File: config.mk
export PLATFORM = ihp-sg13g2
export DESIGN_NAME = mul_div_unit
export DESIGN_NICKNAME = d
export VERILOG_FILES = /design/src/rtl/mul_div_unit_pkg.sv /design/src/rtl/mul_div_unit_sign_fix.sv /design/src/rtl/mul_div_unit.sv
export SDC_FILE = /design/constraint.sdc
export NUM_CORES = 1
export LEC_CHECK = 0
export CAP_MARGIN = 20
export CORE_MARGIN = 35
export CORE_UTILIZATION = 53
export CTS_CLUSTER_SIZE = 5
export DETAILED_ROUTE_END_ITERATION = 10
export DONT_BUFFER_PORTS = 1
export GPL_ROUTABILITY_DRIVEN = 1
export PLACE_DENSITY = 0.81
export RECOVER_POWER = 100
export SLEW_MARGIN = 30
export SYNTH_ARGS = -nofsm -noshare
export SYNTH_HDL_FRONTEND = slang
export SYNTH_SLANG_ARGS = --single-unit
export TNS_END_PERCENT = 10
File: constraint.sdc
create_clock -name clock -period 2.8 [get_ports clock]
set_clock_uncertainty 0.2 [all_clocks]
set_input_delay 0.56 -clock clock [delete_from_list [all_inputs] [get_ports clock]]
set_output_delay 0.56 -clock clock [all_outputs]
set_load 0.01 [all_outputs]
File: src/rtl/mul_div_unit_pkg.sv
// Shared constants for the iterative multiply/divide unit:
// operation encodings, FSM state encodings and small decode helpers.
package mul_div_unit_pkg;

  typedef enum logic [1:0] {
    MD_MULT  = 2'b00,
    MD_MULTU = 2'b01,
    MD_DIV   = 2'b10,
    MD_DIVU  = 2'b11
  } md_op_e;

  typedef enum logic [1:0] {
    IDLE = 2'b00,
    RUN  = 2'b01,
    FIX  = 2'b10
  } md_state_e;

  // Divide operations have op[1] set.
  function automatic logic md_is_div(input logic [1:0] op);
    return op[1];
  endfunction

  // Signed operations have op[0] clear.
  function automatic logic md_is_signed(input logic [1:0] op);
    return ~op[0];
  endfunction

endpackage

File: src/rtl/mul_div_unit_sign_fix.sv
// sign_fix: combinational conditional two's-complement negate.
// Used both to take operand magnitudes and to apply result signs.
module sign_fix #(
  parameter int W = 32
) (
  input  logic [W-1:0] val_i,
  input  logic         neg_i,
  output logic [W-1:0] val_o
);

  assign val_o = neg_i ? ((~val_i) + W'(1)) : val_i;

endmodule

File: src/rtl/mul_div_unit.sv
// mul_div_unit: iterative MULT/MULTU/DIV/DIVU with HI/LO result.
// One shift-add (multiply) or restoring shift-subtract (divide) step per
// cycle, then a FIX cycle that applies signs and writes hi/lo.
// Optional build macro: MULDIV_EARLY_OUT_EN -- multiplies stop as soon as
// the remaining multiplier bits are all zero (minimum one step).
module mul_div_unit
  import mul_div_unit_pkg::*;
#(
  parameter int WIDTH = 32
) (
  input  logic             clock,
  input  logic             reset,
  input  logic             start,
  input  logic [1:0]       op,
  input  logic [WIDTH-1:0] inA,
  input  logic [WIDTH-1:0] inB,
  output logic             busy,
  output logic             done,
  output logic [WIDTH-1:0] hi,
  output logic [WIDTH-1:0] lo,
  output logic             div_by_zero
);

  localparam int CW = $clog2(WIDTH);
  localparam logic [CW-1:0] CNT_LAST = CW'(WIDTH - 1);

  md_state_e state_q, state_d;

  logic [CW-1:0]        cnt_q, cnt_d;
  // Multiply: running product. Divide: {remainder, quotient/dividend}.
  // Divide by zero: {raw dividend, all ones} passed straight through.
  logic [2*WIDTH-1:0]   acc_q, acc_d;
  // Multiply: shifted multiplicand magnitude. Divide: divisor magnitude.
  logic [2*WIDTH-1:0]   opa_q, opa_d;
  logic [WIDTH-1:0]     mplier_q, mplier_d;
  logic                 is_div_q, is_div_d;
  logic                 dbz_q, dbz_d;
  // Holds FIX for one extra cycle on divide by zero (two-cycle latency).
  logic                 fix_hold_q, fix_hold_d;
  logic                 neg_res_q, neg_res_d;
  logic                 neg_rem_q, neg_rem_d;
  logic [WIDTH-1:0]     hi_q, hi_d;
  logic [WIDTH-1:0]     lo_q, lo_d;
  logic                 done_q, done_d;
  logic                 div_by_zero_q, div_by_zero_d;

  logic                 op_signed;
  logic [WIDTH-1:0]     mag_a, mag_b;
  logic [2*WIDTH-1:0]   prod_fixed;
  logic [WIDTH-1:0]     quo_fixed, rem_fixed;
  logic [WIDTH:0]       div_trial, div_diff;
  logic [2*WIDTH-1:0]   div_acc_next, mul_acc_next;
  logic                 mul_last;

  assign op_signed = md_is_signed(op);

  sign_fix #(.W(WIDTH)) u_mag_a (
    .val_i (inA),
    .neg_i (op_signed & inA[WIDTH-1]),
    .val_o (mag_a)
  );

  sign_fix #(.W(WIDTH)) u_mag_b (
    .val_i (inB),
    .neg_i (op_signed & inB[WIDTH-1]),
    .val_o (mag_b)
  );

  sign_fix #(.W(2*WIDTH)) u_prod_fix (
    .val_i (acc_q),
    .neg_i (neg_res_q),
    .val_o (prod_fixed)
  );

  sign_fix #(.W(WIDTH)) u_quo_fix (
    .val_i (acc_q[WIDTH-1:0]),
    .neg_i (neg_res_q),
    .val_o (quo_fixed)
  );

  sign_fix #(.W(WIDTH)) u_rem_fix (
    .val_i (acc_q[2*WIDTH-1:WIDTH]),
    .neg_i (neg_rem_q),
    .val_o (rem_fixed)
  );

  // Restoring divide step: shift the next dividend bit into the remainder,
  // subtract the divisor if it fits (no borrow out of bit WIDTH).
  assign div_trial    = {acc_q[2*WIDTH-1:WIDTH], acc_q[WIDTH-1]};
  assign div_diff     = div_trial - {1'b0, opa_q[WIDTH-1:0]};
  assign div_acc_next = div_diff[WIDTH]
                      ? {div_trial[WIDTH-1:0], acc_q[WIDTH-2:0], 1'b0}
                      : {div_diff[WIDTH-1:0],  acc_q[WIDTH-2:0], 1'b1};

  // Shift-add multiply step on the current multiplier LSB.
  assign mul_acc_next = acc_q + (mplier_q[0] ? opa_q : '0);

`ifdef MULDIV_EARLY_OUT_EN
  assign mul_last = (cnt_q == CNT_LAST) || (mplier_q[WIDTH-1:1] == '0);
`else
  assign mul_last = (cnt_q == CNT_LAST);
`endif

  // FSM state register.
  always_ff @(posedge clock or negedge reset) begin
    if (!reset) state_q <= IDLE;
    else        state_q <= state_d;
  end

  // Next-state logic and datapath updates.
  always_comb begin
    state_d       = state_q;
    cnt_d         = cnt_q;
    acc_d         = acc_q;
    opa_d         = opa_q;
    mplier_d      = mplier_q;
    is_div_d      = is_div_q;
    dbz_d         = dbz_q;
    fix_hold_d    = fix_hold_q;
    neg_res_d     = neg_res_q;
    neg_rem_d     = neg_rem_q;
    hi_d          = hi_q;
    lo_d          = lo_q;
    done_d        = 1'b0;
    div_by_zero_d = div_by_zero_q;

    unique case (state_q)
      IDLE: begin
        if (start) begin
          is_div_d      = md_is_div(op);
          dbz_d         = md_is_div(op) && (inB == '0);
          neg_res_d     = op_signed & (inA[WIDTH-1] ^ inB[WIDTH-1]);
          neg_rem_d     = op_signed & inA[WIDTH-1];
          div_by_zero_d = 1'b0;
          cnt_d         = '0;
          fix_hold_d    = 1'b0;
          if (md_is_div(op) && (inB == '0)) begin
            acc_d      = {inA, {WIDTH{1'b1}}};
            fix_hold_d = 1'b1;
            state_d    = FIX;
          end else if (md_is_div(op)) begin
            acc_d   = {{WIDTH{1'b0}}, mag_a};
            opa_d   = {{WIDTH{1'b0}}, mag_b};
            state_d = RUN;
          end else begin
            acc_d    = '0;
            opa_d    = {{WIDTH{1'b0}}, mag_a};
            mplier_d = mag_b;
            state_d  = RUN;
          end
        end
      end

      RUN: begin
        cnt_d = cnt_q + CW'(1);
        if (is_div_q) begin
          acc_d = div_acc_next;
          if (cnt_q == CNT_LAST) state_d = FIX;
        end else begin
          acc_d    = mul_acc_next;
          opa_d    = opa_q << 1;
          mplier_d = mplier_q >> 1;
          if (mul_last) state_d = FIX;
        end
      end

      FIX: begin
        if (fix_hold_q) begin
          fix_hold_d = 1'b0;
        end else begin
          if (dbz_q) begin
            hi_d = acc_q[2*WIDTH-1:WIDTH];
            lo_d = acc_q[WIDTH-1:0];
          end else if (is_div_q) begin
            hi_d = rem_fixed;
            lo_d = quo_fixed;
          end else begin
            hi_d = prod_fixed[2*WIDTH-1:WIDTH];
            lo_d = prod_fixed[WIDTH-1:0];
          end
          done_d        = 1'b1;
          div_by_zero_d = dbz_q;
          state_d       = IDLE;
        end
      end

      default: state_d = IDLE;
    endcase
  end

  // Datapath and output registers; reset discards any in-flight result.
  always_ff @(posedge clock or negedge reset) begin
    if (!reset) begin
      cnt_q         <= '0;
      acc_q         <= '0;
      opa_q         <= '0;
      mplier_q      <= '0;
      is_div_q      <= 1'b0;
      dbz_q         <= 1'b0;
      fix_hold_q    <= 1'b0;
      neg_res_q     <= 1'b0;
      neg_rem_q     <= 1'b0;
      hi_q          <= '0;
      lo_q          <= '0;
      done_q        <= 1'b0;
      div_by_zero_q <= 1'b0;
    end else begin
      cnt_q         <= cnt_d;
      acc_q         <= acc_d;
      opa_q         <= opa_d;
      mplier_q      <= mplier_d;
      is_div_q      <= is_div_d;
      dbz_q         <= dbz_d;
      fix_hold_q    <= fix_hold_d;
      neg_res_q     <= neg_res_d;
      neg_rem_q     <= neg_rem_d;
      hi_q          <= hi_d;
      lo_q          <= lo_d;
      done_q        <= done_d;
      div_by_zero_q <= div_by_zero_d;
    end
  end

  assign busy        = (state_q != IDLE);
  assign done        = done_q;
  assign hi          = hi_q;
  assign lo          = lo_q;
  assign div_by_zero = div_by_zero_q;

endmodule

* Word-level counts from Yosys, hierarchy flattened
Cells that the tools add are included.
W data, S select, Z words.
** Word-level totals
- Bits in registers :: 238
- Input bits :: 69
- Output and inout port bits :: 67
- Word-level logic and storage cells :: 97
** Cells by class
- Add/subtract/negate cells :: 8
- Equality and inequality tests :: 9
- Multiplexer cells :: 41
- Bitwise logic cells :: 11
- Reduce and logical (&&, ||, !) cells :: 14
** Operator list (number)
- $mux W64 :: 9
- $mux W32 :: 14
- $pmux W64 S2 :: 2
- $add A32 B1 Y32 const B :: 4
- $not A32 Y32 :: 4
- $add A64 B1 Y64 const B :: 1
- $add A64 B64 Y64 :: 1
- $not A64 Y64 :: 1
- $pmux W32 S2 :: 1
- $sub A33 B32 Y33 :: 1
- $logic_not A32 Y1 :: 1
- $ne A2 B2 Y1 const B :: 6
- $pmux W5 S2 :: 1
- $mux W2 :: 4
- $reduce_and A2 Y1 :: 4
- $mux W1 :: 6
- $pmux W2 S3 :: 1
- $reduce_and A3 Y1 :: 2
- $reduce_bool A2 Y1 :: 3
- $add A5 B1 Y5 const B :: 1
- $eq A5 B5 Y1 const B :: 1
- $mux W5 :: 1
- $reduce_and A5 Y1 :: 1
- $pmux W1 S2 :: 2
- 8 further kinds :: 11

* Depth between registers and ports, before layout
Gate-level depths: netlist (run 1).
- Depth in word-level cells :: 7
- Mapped depth :: 21

* Cells and area by module
A second synthesis (run 1) with hierarchy kept.
** Second synthesis, totals
- Cell total of the unflattened synthesis :: 3865
- Area total of the unflattened synthesis :: 46024.4 um^2
** By module, submodules not included
- mul_div_unit :: times used 1, cells each 3245, area each 39077.0 um^2
- sign_fix at u_mag_a ... :: times used 4, cells each 98, area each 1103.2 um^2
- sign_fix at u_prod_fix :: times used 1, cells each 228, area each 2534.7 um^2

* Least setup slack after synthesis (run 1)
OpenSTA, ideal clock, no wires.
- Kind :: input to register
- From :: input port inB[0]
- To :: register acc_q[47]
- Library setup time :: 0.128 ns
- Arrival :: 2.697 ns
- Data required time :: 2.472 ns
- Path slack :: -0.225 ns
- Cell stages on the path :: 20
- Path buffers :: 8
- Cell sequence :: buf_4 -> nor4_2 -> and4_1 -> buf_2 -> nand4_1 -> buf_2 -> or3_1 -> buf_4 -> or4_1 -> buf_2 -> nor4_2 -> nand2b_2 -> nor4_1 -> buf_4 -> and2_1 -> buf_4 -> buf_8 -> a22oi_1 -> a21o_1 -> o21ai_1
** On the way
- Longest elaborated chain between the ends :: 5
** RTL lines
- from (decl) :: line mul_div_unit.sv:16 : input logic [WIDTH-1:0] inB,
- $logic_not A32 Y1 :: line mul_div_unit.sv:137 : if (md_is_div(op) && (inB == '0)) begin
- $logic_and A1 B1 Y1 :: line mul_div_unit.sv:137
- $mux W64 :: line mul_div_unit.sv:137
- $mux W64 :: line mul_div_unit.sv:129 : if (start) begin
- $pmux W64 S2 :: line mul_div_unit.sv:127 : unique case (state_q)
- to (signal assigned) :: line mul_div_unit.sv:195 : acc_q <= '0;
- to (signal assigned) :: line mul_div_unit.sv:209 : acc_q <= acc_d;
- to (decl) :: line mul_div_unit.sv:32 : logic [2*WIDTH-1:0] acc_q, acc_d;
No other way between the ends. The select of a mux whose other input is x is not followed.
A chain may end at the register's enable or synchronous reset.

* Worst setup path in the final report (run 1)
- From :: register acc_q[43]
- To :: register acc_q[40]
** On the way
- Longest elaborated chain between the ends :: 4
** RTL lines
- $sub A33 B32 Y33 :: line mul_div_unit.sv:90 : assign div_diff = div_trial - {1'b0, opa_q[WIDTH-1:0]};
- $mux W64 :: line mul_div_unit.sv:92 : ? {div_trial[WIDTH-1:0], acc_q[WIDTH-2:0], 1'b0}
- $mux W64 :: line mul_div_unit.sv:156 : if (is_div_q) begin
- $pmux W64 S2 :: line mul_div_unit.sv:127
No other way between the ends.

==> results of run 1 <==
## logic make-up (layout without fill, tap and decap cells)
family	Yosys count	in the layout	share of synthesized area, %
AOI/OAI and AO/OA	1032	1032	23.7
DFF	238	238	27.1
buffers and inverters	586	969	11.0
xor gates and xnor gates	286	286	9.65
and+or+nand+nor	1383	1383	27.5
muxes	25	25	1.05
## sequential cells by signal (all words and copies together), names as in the netlist, 2 cells and up
name,cells
state_q,2
mplier_q,32
acc_q,64
opa_q,64
lo,32
cnt_q,5
hi,32
## cell type report
cell class | instances | area [um^2] | area share (%)
clock buffers | 57 | 2590 | 5.36
clock inverters | 1 | 7.26 | 0.0151
flip-flops and latches | 238 | 11700 | 24.2
repair buffers | 777 | 6380 | 13.2
inverters | 134 | 746 | 1.55
multi-input cells | 2726 | 26800 | 55.6
## layout by cell type (no fill, tap or decap), types with 70 or more instances in the layout
cell type,n
sg13g2_buf_1,648
sg13g2_nor2_1,277
sg13g2_buf_2,80
sg13g2_nor3_1,79
sg13g2_dfrbpq_1,231
sg13g2_a21oi_1,261
sg13g2_xnor2_1,202
sg13g2_a221oi_1,72
sg13g2_nand2_1,475
sg13g2_a21o_1,70
sg13g2_xor2_1,84
sg13g2_a22oi_1,101
sg13g2_o21ai_1,519
sg13g2_nor2b_1,93
sg13g2_inv_1,127
sg13g2_nand3_1,115
## worst max-delay path by stage
stage | depth (start not counted) | startpoint | endpoint | slack [ps]
global route | 21 | acc_q[43]$_DFFE_PN0P_ | acc_q[46]$_DFFE_PN0P_ | -390
floorplan | 20 | inB[0] | acc_q[55]$_DFFE_PN0P_ | -190
global placement | 18 | opa_q[13]$_DFFE_PN0P_ | acc_q[40]$_DFFE_PN0P_ | -170
CTS | 18 | opa_q[13]$_DFFE_PN0P_ | acc_q[40]$_DFFE_PN0P_ | -100
finish | 19 | acc_q[43]$_DFFE_PN0P_ | acc_q[40]$_DFFE_PN0P_ | -290
detailed placement | 19 | opa_q[13]$_DFFE_PN0P_ | acc_q[40]$_DFFE_PN0P_ | -240
## repair_timing
action / CTS / global route
setup buffers: 51 / 15
resized for setup: 24 / 61
endpoints found under the setup margin: 34 / 69
pin swaps: 21 / 43
## per-layer routing
layer   wire (um)  up-vias
Metal1          -    13000
Metal5       1410        -
Metal2      51800    12600
Metal3      56100     2108
Metal4      15700      129
## power by group through the flow
stage               Combinational [mW]  Sequential, mW  Clock (mW)
finish                            15.1            7.10        4.28
floorplan                         10.4            6.46           0
global route                      16.2            7.20        4.41
global placement                  13.7            7.06           0
CTS                               14.3            7.07        4.27
detailed placement                14.0            7.09           0
## critical path, cell delays in order, from the launching register on
cell and delay [ps]:
sg13g2_dfrbpq_2 180, sg13g2_nor2b_2 90, sg13g2_buf_1 80, sg13g2_nor3_1 170, sg13g2_or4_1 160, sg13g2_nand3_1 170
sg13g2_nor4_2 160, sg13g2_a221oi_1 100, sg13g2_buf_2 120, sg13g2_o21ai_1 150, sg13g2_buf_1 110, sg13g2_a221oi_1 100
sg13g2_or4_1 210, sg13g2_buf_2 90, sg13g2_a221oi_1 180, sg13g2_buf_4 160, sg13g2_o21ai_1 170, sg13g2_xnor2_1 160
sg13g2_o21ai_1 120, sg13g2_a21o_1 100
## synth_stat cells, types with 5 or more instances
| master | instances | share of area (%) |
|---|---|---|
| sg13g2_nor2_1 | 288 | 4.9 |
| sg13g2_mux2_1 | 25 | 1.1 |
| sg13g2_nand3_1 | 115 | 2.4 |
| sg13g2_nand2_1 | 476 | 8.0 |
| sg13g2_inv_1 | 128 | 1.6 |
| sg13g2_xnor2_1 | 202 | 6.8 |
| sg13g2_a21o_1 | 70 | 2.1 |
| sg13g2_nand2b_1 | 53 | 1.1 |
| sg13g2_a221oi_1 | 72 | 2.4 |
| sg13g2_buf_2 | 71 | 1.5 |
| sg13g2_nor2_2 | 5 | 0.13 |
| sg13g2_dfrbpq_1 | 238 | 27 |
| sg13g2_and2_1 | 60 | 1.3 |
| sg13g2_or4_1 | 20 | 0.67 |
| sg13g2_nor4_1 | 30 | 0.76 |
| sg13g2_inv_2 | 5 | 0.084 |
| sg13g2_nand4_1 | 32 | 0.81 |
| sg13g2_nor3_2 | 6 | 0.23 |
| sg13g2_or2_1 | 34 | 0.72 |
| sg13g2_buf_8 | 17 | 0.93 |
| sg13g2_and4_1 | 11 | 0.37 |
| sg13g2_nor4_2 | 10 | 0.51 |
| sg13g2_o21ai_1 | 519 | 11 |
| sg13g2_xor2_1 | 84 | 2.8 |
| sg13g2_a22oi_1 | 101 | 2.5 |
| sg13g2_nand3b_1 | 13 | 0.38 |
| sg13g2_buf_4 | 34 | 1.1 |
| sg13g2_and3_1 | 18 | 0.53 |
| sg13g2_a21oi_1 | 266 | 5.6 |
| sg13g2_nor3_1 | 84 | 1.8 |
| sg13g2_or3_1 | 21 | 0.62 |
| sg13g2_buf_1 | 329 | 5.5 |
| sg13g2_nor2b_1 | 96 | 2.0 |
## through the flow
| stage | utilization (%) | power, mW | std cells | cell area, um^2 | setup WS, ps |
|---|---|---|---|---|---|
| after global routing | 60.5 | 27.8 | 3933 | 48200 | -391 |
| after CTS | 60.3 | 25.6 | 3923 | 48000 | -99.3 |
| final | 60.5 | 26.5 | 3933 | 48200 | -288 |
| after detailed placement | 56.5 | 21.0 | 3815 | 45000 | -240 |
| after floorplan | - | 16.9 | 3550 | 43100 | -187 |
| after global placement | 56.5 | 20.8 | 3815 | 45000 | -172 |
==> reports/results.md, run 1 <==
### Critical path
• 3 — largest driver fanout on the critical path
• reg -> reg — type of the setup path with the least slack
• -290 ps — setup slack of the worst register-to-register path
• 3050 ps — arrival time reported for the critical path endpoint
• acc_q[40]$_DFFE_PN0P_ — Worst R2R End
• register — Setup crit start kind
• register — Crit. End Element
• 19 — Reg2Reg Depth
• 2760 ps — required time of the worst setup path
• acc_q[43]$_DFFE_PN0P_ — Reg-to-Reg Start

### Die
• 54.1% — effective utilization at floorplan
• 126000 um^2 — die area
• 79600 um^2 — Core Box Area
• 355 um — die boundary height
• 74 — floorplan row count
• 136 — # IOs
• 355 um — Die W
• 0 — TAP cells

### Final layout
• 4338 — filler cell count
• 0 — final antenna diode count
• 12.0% — Area growth, synth to finish
• 4003 — number of nets in the layout
• 6.76% — layout cell share with drive strength beyond 1

### Routing
• 31.8 um — routed wire length per instance
• 5 — first-pass detailed-route iteration total
• 27800 — via count
• 7.06 — detail-routed via count per cell
• 2659 — initial detailed-routing violation count
• 0 — remaining antenna violation count
• 0 — number of remaining DRC errors
• 125000 um — Final Routed Wirelength

### Worst hold path
• reg -> reg — worst min path class
• mplier_q[7]$_DFFE_PN0P_ — Hold Path Origin
• 2 — worst hold stages
• mplier_q[7]$_DFFE_PN0P_ — Hold EP

### Power
• 26.8% — sequential cell fraction of total power
• 42.6% — Net Sw Frac
• 11.3 mW — Net Switching
• 550 nW/um^2 — Power Dens Cells
• 16.2% — clock share of power
• 15.2 mW — internal portion of total power
• 19900 uV — VDD IR-drop max
• 2240 nW — static leakage power
• 57.1% — Logic pwr share

### STA
• 681 ps — slew of the pin with the lowest slew margin
• 0 — count of final max-slew check failures
• 110% — final critical-path share of the clock period
• 72.8% — tightest slew margin relative to the limit
• 83.8 ps — tightest hold margin
• 324 MHz — maximum clock frequency
• true — unrepaired setup endpoints after global routing
• -288 ps — smallest setup slack after layout
• 3090 ps — min cycle time layout
• 42 — final number of setup-violating endpoints
• -6000 ps — setup TNS
• 0 — Hold Violations, Final
• 0 — max-fanout violation count

### CTS
• 280 ps — Clock Latency Late Sink
• sg13g2_buf_16 — library cell used as clock root buffer
• 3 — CTS H-Tree Depth
• 20 ps — Clock transition at path regs
• 0 — number of hold buffers added after CTS
• 238 — number of clock sinks
• 3 — maximum buffer depth of the clock tree
• done — CTS tree
• 57 — Num CTS Buffers

### Placement
• 97900 um — detailed-placement wirelength estimate
• 0 — quantity of I/O buffers inserted on ports
• 0.565 — Final GP Congestion

### Global routing
• 1 — antenna violations before repair
• 12.4% — gr usage total
• 20.5% — Metal3 Track Usage GR
• 0 — overflow left after global routing
• Metal2 — busiest metal layer after global routing
• 1.54% — Metal4 Resource Use GR
• 184000 um — wire length of the first global-routing pass
• 239 — pin count of the biggest net entering global routing
• 28.2% — global-route track usage on Metal2
• 25400 — vias in the first global route

### Synthesis
• 43000 um^2 — netlist area before placement
• sg13g2_dfrbpq_1 — flip-flop cell with the highest count after synthesis
• 27.1% — post-synthesis sequential area ratio
• 1 — Yosys Warn Count
• 12.1 um^2 — mean area per synthesized cell
• 238 — FF+latch count, synth
• 3550 — cells after synthesis
• 3619 — syn_nets
• 40 — count of distinct cell types in the synthesized netlist

### Flow run
• 0 — max-cap violations

### Status
• setup timing — failing checks
• complete, but fails checks — run status

(Power assumes the default switching activity.)
==> run 2: changes to the inputs <==
Settings changed: ABC_AREA set to 1, PLACE_DENSITY 0.81 to 0.72, SLEW_MARGIN 30 to 25.
==> run 2 against run 1 <==
Effect of this change:
- the run still ends with setup timing unresolved
- hold slack improved by 10 ps
- via count fell by 22%
- register-to-register slack got worse by 1100 ps
- final cell count fell by 14%
- cell area fell by 14%
- critical path depth rose by 17
- first-iteration DRC count fell by 30%
- global-route usage fell by 0.72 points
- critical path type unchanged
==> reports/results.md, run 2 <==
### Routing
• 21800 — via count
• 6.42 — detail-routed via count per cell
• 0 — number of remaining DRC errors
• 0 — remaining antenna violation count
• 4 — first-pass detailed-route iteration total
• 99900 um — Final Routed Wirelength
• 29.4 um — routed wire length per instance
• 1859 — initial detailed-routing violation count

### Critical path
• -1420 ps — setup slack of the worst register-to-register path
• 2810 ps — required time of the worst setup path
• 220 ps — delay of the slowest critical-path stage
• sg13g2_dfrbpq_2 — highest-delay cell along the critical path
• reg -> reg — type of the setup path with the least slack
• 36 — Reg2Reg Depth
• 4 — largest driver fanout on the critical path
• register — Setup crit start kind
• 4230 ps — arrival time reported for the critical path endpoint
• register — Crit. End Element
• acc_q[0]$_DFFE_PN0P_ — Reg-to-Reg Start
• hi[27]$_DFFE_PN0P_ — Worst R2R End

### Final layout
• acc_q: 64 flops, opa_q: 64 flops — largest registers
• 41200 um^2 — final instance area
• sg13g2_buf_1 (616), sg13g2_nor2_1 (363), sg13g2_nand2_1 (342) — highest-count cells in the layout ignoring fill and taps
• 10.8% — layout cell share with drive strength beyond 1
• 14.1% — Area growth, synth to finish
• 19200 um^2 — area of the multi-input gates
• 3467 — number of nets in the layout
• 61.6% — core utilization of the finished layout
• 3397 — final non-filler cell total
• 11700 um^2 — Sequential Area
• sg13g2_buf_1 — most common cell after layout, fill and taps aside
• 0 — final antenna diode count
• 3610 — filler cell count

### STA
• 74.8% — tightest slew margin relative to the limit
• 4220 ps — min cycle time layout
• -182890 ps — setup TNS
• 237 MHz — maximum clock frequency
• 183 — final number of setup-violating endpoints
• 151% — final critical-path share of the clock period
• -1420 ps — smallest setup slack after layout
• true — unrepaired setup endpoints after global routing
• 0 — max-fanout violation count
• 0 — count of final max-slew check failures
• 0 — Hold Violations, Final
• 631 ps — slew of the pin with the lowest slew margin

### Power
• 566 nW/um^2 — Power Dens Cells
• 1860 nW — static leakage power
• 14100 uV — VDD IR-drop max

### Synthesis
• 36100 um^2 — netlist area before placement
• sg13g2_dfrbpq_1 — flip-flop cell with the highest count after synthesis
• 32.3% — post-synthesis sequential area ratio
• 2907 — syn_nets
• 1 — Yosys Warn Count
• 32.3% — fraction of post-synthesis cell area in the top cell type by area
• 38 — count of distinct cell types in the synthesized netlist
• 12.7 um^2 — mean area per synthesized cell
• sg13g2_nand2_1 (379), sg13g2_nor2_1 (366), sg13g2_a21oi_1 (321) — most numerous cell types in the synthesized netlist
• 2838 — cells after synthesis
• sg13g2_dfrbpq_1 — most area-hungry cell type in the Yosys netlist
• 238 — FF+latch count, synth
• sg13g2_dfrbpq_1 (32%), sg13g2_a21oi_1 (8.1%), sg13g2_nand2_1 (7.6%) — ranking of synthesized cells by area
• sg13g2_nand2_1 — top-count cell post-synth

### Global routing
• 239 — pin count of the biggest net entering global routing
• 20700 — vias in the first global route
• 11.7% — gr usage total
• 0 — antenna violations before repair
• 148000 um — wire length of the first global-routing pass
• 0 — overflow left after global routing

### Worst hold path
• reg -> reg — worst min path class
• opa_q[62]$_DFFE_PN0P_ — Hold Path Origin
• opa_q[63]$_DFFE_PN0P_ — Hold EP
• 2 — worst hold stages

### Placement
• 38000 um^2 — Area after DPL
• 0 — quantity of I/O buffers inserted on ports
• 3280 — Inst Count DP
• -1190 ps — pre-CTS setup slack
• 80200 um — detailed-placement wirelength estimate
• 0.552 — Final GP Congestion

### CTS
• 340 ps — Clock Latency Late Sink
• 20 ps — Clock transition at path regs
• 0 — number of hold buffers added after CTS
• 238 — number of clock sinks
• done — CTS tree
• 3 — CTS H-Tree Depth
• 3 — maximum buffer depth of the clock tree
• sg13g2_buf_8 — library cell used as clock root buffer
• 57 — Num CTS Buffers

### Die
• 136 — # IOs
• 331 um — Die W
• 331 um — die boundary height
• 0 — TAP cells
• 53.9% — effective utilization at floorplan
• 110000 um^2 — die area
• 68 — floorplan row count
• 67000 um^2 — Core Box Area

### Status
• setup timing — failing checks
• complete, but fails checks — run status

### Flow run
• 0 — max-cap violations

-- run 2: worst max-delay path: cells and delay by family, from the launching register on --
family / cells / cell delay [ps]
simple gates: 24 / 2430
compound gates: 5 / 660
buf+inv: 6 / 440
flops: 1 / 220
xor+xnor: 1 / 140
-- run 2: cell families (layout without fill, tap and decap cells) --
kind of cell    Yosys count  in the layout  share of synthesized area [%]
simple gates           1133           1133                           25.8
compound gates          706            706                           19.1
buf+inv                 569           1128                           15.1
flops                   238            238                           32.3
xor+xnor                192            192                           7.71
-- run 2: layout make-up --
class	instances	share of cell area, %
flip-flops and latches	238	28.3
clock inverters	1	0.0176
repair buffers	703	13.9
multi-input cells	2031	46.5
inverters	367	5.49
clock buffers	57	5.79
-- run 2: power by group --
group	internal [mW]	switching, mW
Clock	2.71	1.26
Sequential	6.69	0.866
Combinational	4.56	7.24
Total	14.0	9.37
-- run 2: layer usage --
metal | up-vias | wire, um | track usage (%)
Metal1 | 10600 | - | -
Metal2 | 9875 | 43200 | 25.8
Metal3 | 1300 | 46100 | 19.7
Metal4 | 41 | 10400 | 2.00
Metal5 | - | 237 | 0
-- run 2: what timing repair did --
item,in CTS,in global routing
gates cloned,0,0
pin swaps,10,30
hold endpoints to repair,0,0
setup endpoints to repair,177,183
setup buffers,57,12
resized for setup,70,47
-- run 2: stage by stage --
stage	hold WS (ps)	total power, mW
2_1_floorplan	71.1	15.7
3_3_place_gp	82.8	18.3
3_5_place_dp	93.2	18.7
4_1_cts	97.6	22.9
5_1_grt	101	24.7
6_report	94.3	23.3
-- run 2: worst max-delay path by stage --
stage	from	to	slack (ps)	cells past startpoint
final	acc_q[0]$_DFFE_PN0P_	hi[27]$_DFFE_PN0P_	-1420	36
after global placement	inB[1]	acc_q[1]$_DFFE_PN0P_	-1060	44
after detailed placement	inB[1]	acc_q[9]$_DFFE_PN0P_	-1190	44
after floorplan	inB[0]	acc_q[36]$_DFFE_PN0P_	-930	45
after global routing	acc_q[0]$_DFFE_PN0P_	hi[24]$_DFFE_PN0P_	-1680	39
after CTS	acc_q[0]$_DFFE_PN0P_	hi[27]$_DFFE_PN0P_	-960	34
==> run 3: changes to the inputs <==
Settings changed: CORE_ASPECT_RATIO set to 0.8, CORE_UTILIZATION 53 to 40, PLACE_DENSITY 0.72 to not set.
==> run 3 against run 2 <==
Effect of this change:
- the run still ends with setup timing unresolved
- first-iteration DRC count is 2.6% higher
- sequential cell count stayed put
- cell area is 8.5% higher
- combinational power is 13% higher
- sequential share of layout area is 2.2 points lower
- clock power is 7.6% higher
- critical path type is now in -> reg
- routed wire length is 12% higher
- global-route usage is 1.4 points lower
- hold slack better by 1.2 ps
==> reports/results.md, run 3 (synthesis results as in run 2) <==
### Final layout
• 3830 — number of nets in the layout
• acc_q: 64 flops, opa_q: 64 flops — largest registers
• 50.3% — core utilization of the finished layout
• 0 — final antenna diode count
• 23.8% — Area growth, synth to finish
• sg13g2_buf_1 (969), sg13g2_nor2_1 (356), sg13g2_nand2_1 (303), sg13g2_a21oi_1 (303), sg13g2_inv_1 (291) — highest-count cells in the layout ignoring fill and taps
• 44800 um^2 — final instance area
• sg13g2_buf_1 — most common cell after layout, fill and taps aside
• 11.6% — layout cell share with drive strength beyond 1

### CTS
• sg13g2_buf_16 — library cell used as clock root buffer
• 280 ps — Clock Latency Late Sink
• 57 — Num CTS Buffers
• 238 — number of clock sinks
• 0 — number of hold buffers added after CTS
• 3 — maximum buffer depth of the clock tree
• done — CTS tree
• 3 — CTS H-Tree Depth
• 20 ps — Clock transition at path regs

### Power
• 17900 uV — VDD IR-drop max
• 563 nW/um^2 — Power Dens Cells
• 3020 nW — static leakage power

### Worst hold path
• reg -> reg — worst min path class

### Die
• 0 — TAP cells
• 339 um — die boundary height
• 138000 um^2 — die area
• 88900 um^2 — Core Box Area
• 40.6% — effective utilization at floorplan
• 406 um — Die W
• 136 — # IOs
• 70 — floorplan row count

### Global routing
• 22600 — vias in the first global route
• 166000 um — wire length of the first global-routing pass
• 16.4% — Metal3 Track Usage GR
• 1.58% — Metal4 Resource Use GR
• 0 — overflow left after global routing
• 10.3% — gr usage total
• 23.8% — global-route track usage on Metal2
• Metal2 — busiest metal layer after global routing
• 0 — antenna violations before repair
• 239 — pin count of the biggest net entering global routing

### Routing
• 6.27 — detail-routed via count per cell
• 23600 — via count
• 29.9 um — routed wire length per instance
• 0 — number of remaining DRC errors
• 112000 um — Final Routed Wirelength
• 5 — first-pass detailed-route iteration total
• 0 — remaining antenna violation count
• 1907 — initial detailed-routing violation count

### STA
• 95.4 ps — tightest hold margin
• 188 — final number of setup-violating endpoints
• -210360 ps — setup TNS
• 442 ps — slew of the pin with the lowest slew margin
• true — unrepaired setup endpoints after global routing
• 4140 ps — min cycle time layout
• 0 — max-fanout violation count
• 0 — count of final max-slew check failures
• 148% — final critical-path share of the clock period
• 82.4% — tightest slew margin relative to the limit
• 242 MHz — maximum clock frequency
• -1340 ps — smallest setup slack after layout
• 0 — Hold Violations, Final

### Critical path
• register — Crit. End Element
• in -> reg — type of the setup path with the least slack
• 2750 ps — required time of the worst setup path
• sg13g2_xor2_1 — highest-delay cell along the critical path
• 2 — largest driver fanout on the critical path
• 4090 ps — arrival time reported for the critical path endpoint
• sg13g2_buf_1 — cell repeated most along the worst path
• input port — Setup crit start kind
• 190 ps — delay of the slowest critical-path stage

### Placement
• 0.521 — Final GP Congestion
• 38800 um^2 — Area after DPL
• 0 — quantity of I/O buffers inserted on ports
• 85000 um — detailed-placement wirelength estimate

### Status
• complete, but fails checks — run status
• setup timing — failing checks

### Flow run
• 0 — max-cap violations

-- run 3: cell count changes in the layout (fill, tap and decap cells not counted), sizes merged --
cell,previous run,this run
buf,760,1123
-- run 3: routing by layer --
metal   wire length (um)  vias up
Metal1                 -    11300
Metal2             53100    10900
Metal3             48600     1278
Metal4             10400       31
Metal5               257        -
-- run 3: through the flow --
stage	setup WS (ps)	total power [mW]	instances
floorplan	-928	15.7	2838
global placement	-1170	18.7	3384
detailed placement	-1230	19.1	3384
CTS	-983	24.4	3836
global route	-1550	26.6	3760
finish	-1340	25.2	3760
-- run 3: area by class of cell --
| cell class | instances | area [um^2] |
|---|---|---|
| clock buffer | 57 | 2590 |
| clock inverter | 1 | 7.26 |
| fill | 5295 | 44200 |
| inverter | 367 | 2270 |
| multi-input combinational | 2031 | 19400 |
| sequential | 238 | 11700 |
| timing repair buffer | 1066 | 8780 |
-- run 3: worst max-delay path: cells and delay by family --
kind,cells,cell delay [ps]
buffers and inverters,29,1820
xor gates and xnor gates,1,190
and+or+nand+nor,14,1350
AOI/OAI and AO/OA,2,170
-- run 3: path summary, 6_finish.rpt --
check / start / end / slack (ps) / cells past startpoint
worst max-delay path: inB[2] / opa_q[15]$_DFFE_PN0P_ / -1340 / 46
worst min-delay path: opa_q[34]$_DFFE_PN0P_ / opa_q[35]$_DFFE_PN0P_ / 100 / 2
worst max register to register: acc_q[0]$_DFFE_PN0P_ / acc_q[6]$_DFFE_PN0P_ / -1230 / 50
worst min register to register: opa_q[34]$_DFFE_PN0P_ / opa_q[35]$_DFFE_PN0P_ / 100 / 2
max in group asynchronous: reset / lo[13]$_DFFE_PN0P_ / 1850 / 0
min in group asynchronous: reset / opa_q[61]$_DFFE_PN0P_ / 300 / 0
-- run 3: power breakdown --
part           switching (mW)  internal [mW]
registers               0.924           6.69
logic                    7.91           5.40
clock network            1.32           2.95
-- run 3: timing repair --
item	in CTS	in global routing
endpoints found under the setup margin	178	191
pin swaps	41	69
setup buffers	394	35
gates resized for setup	104	91
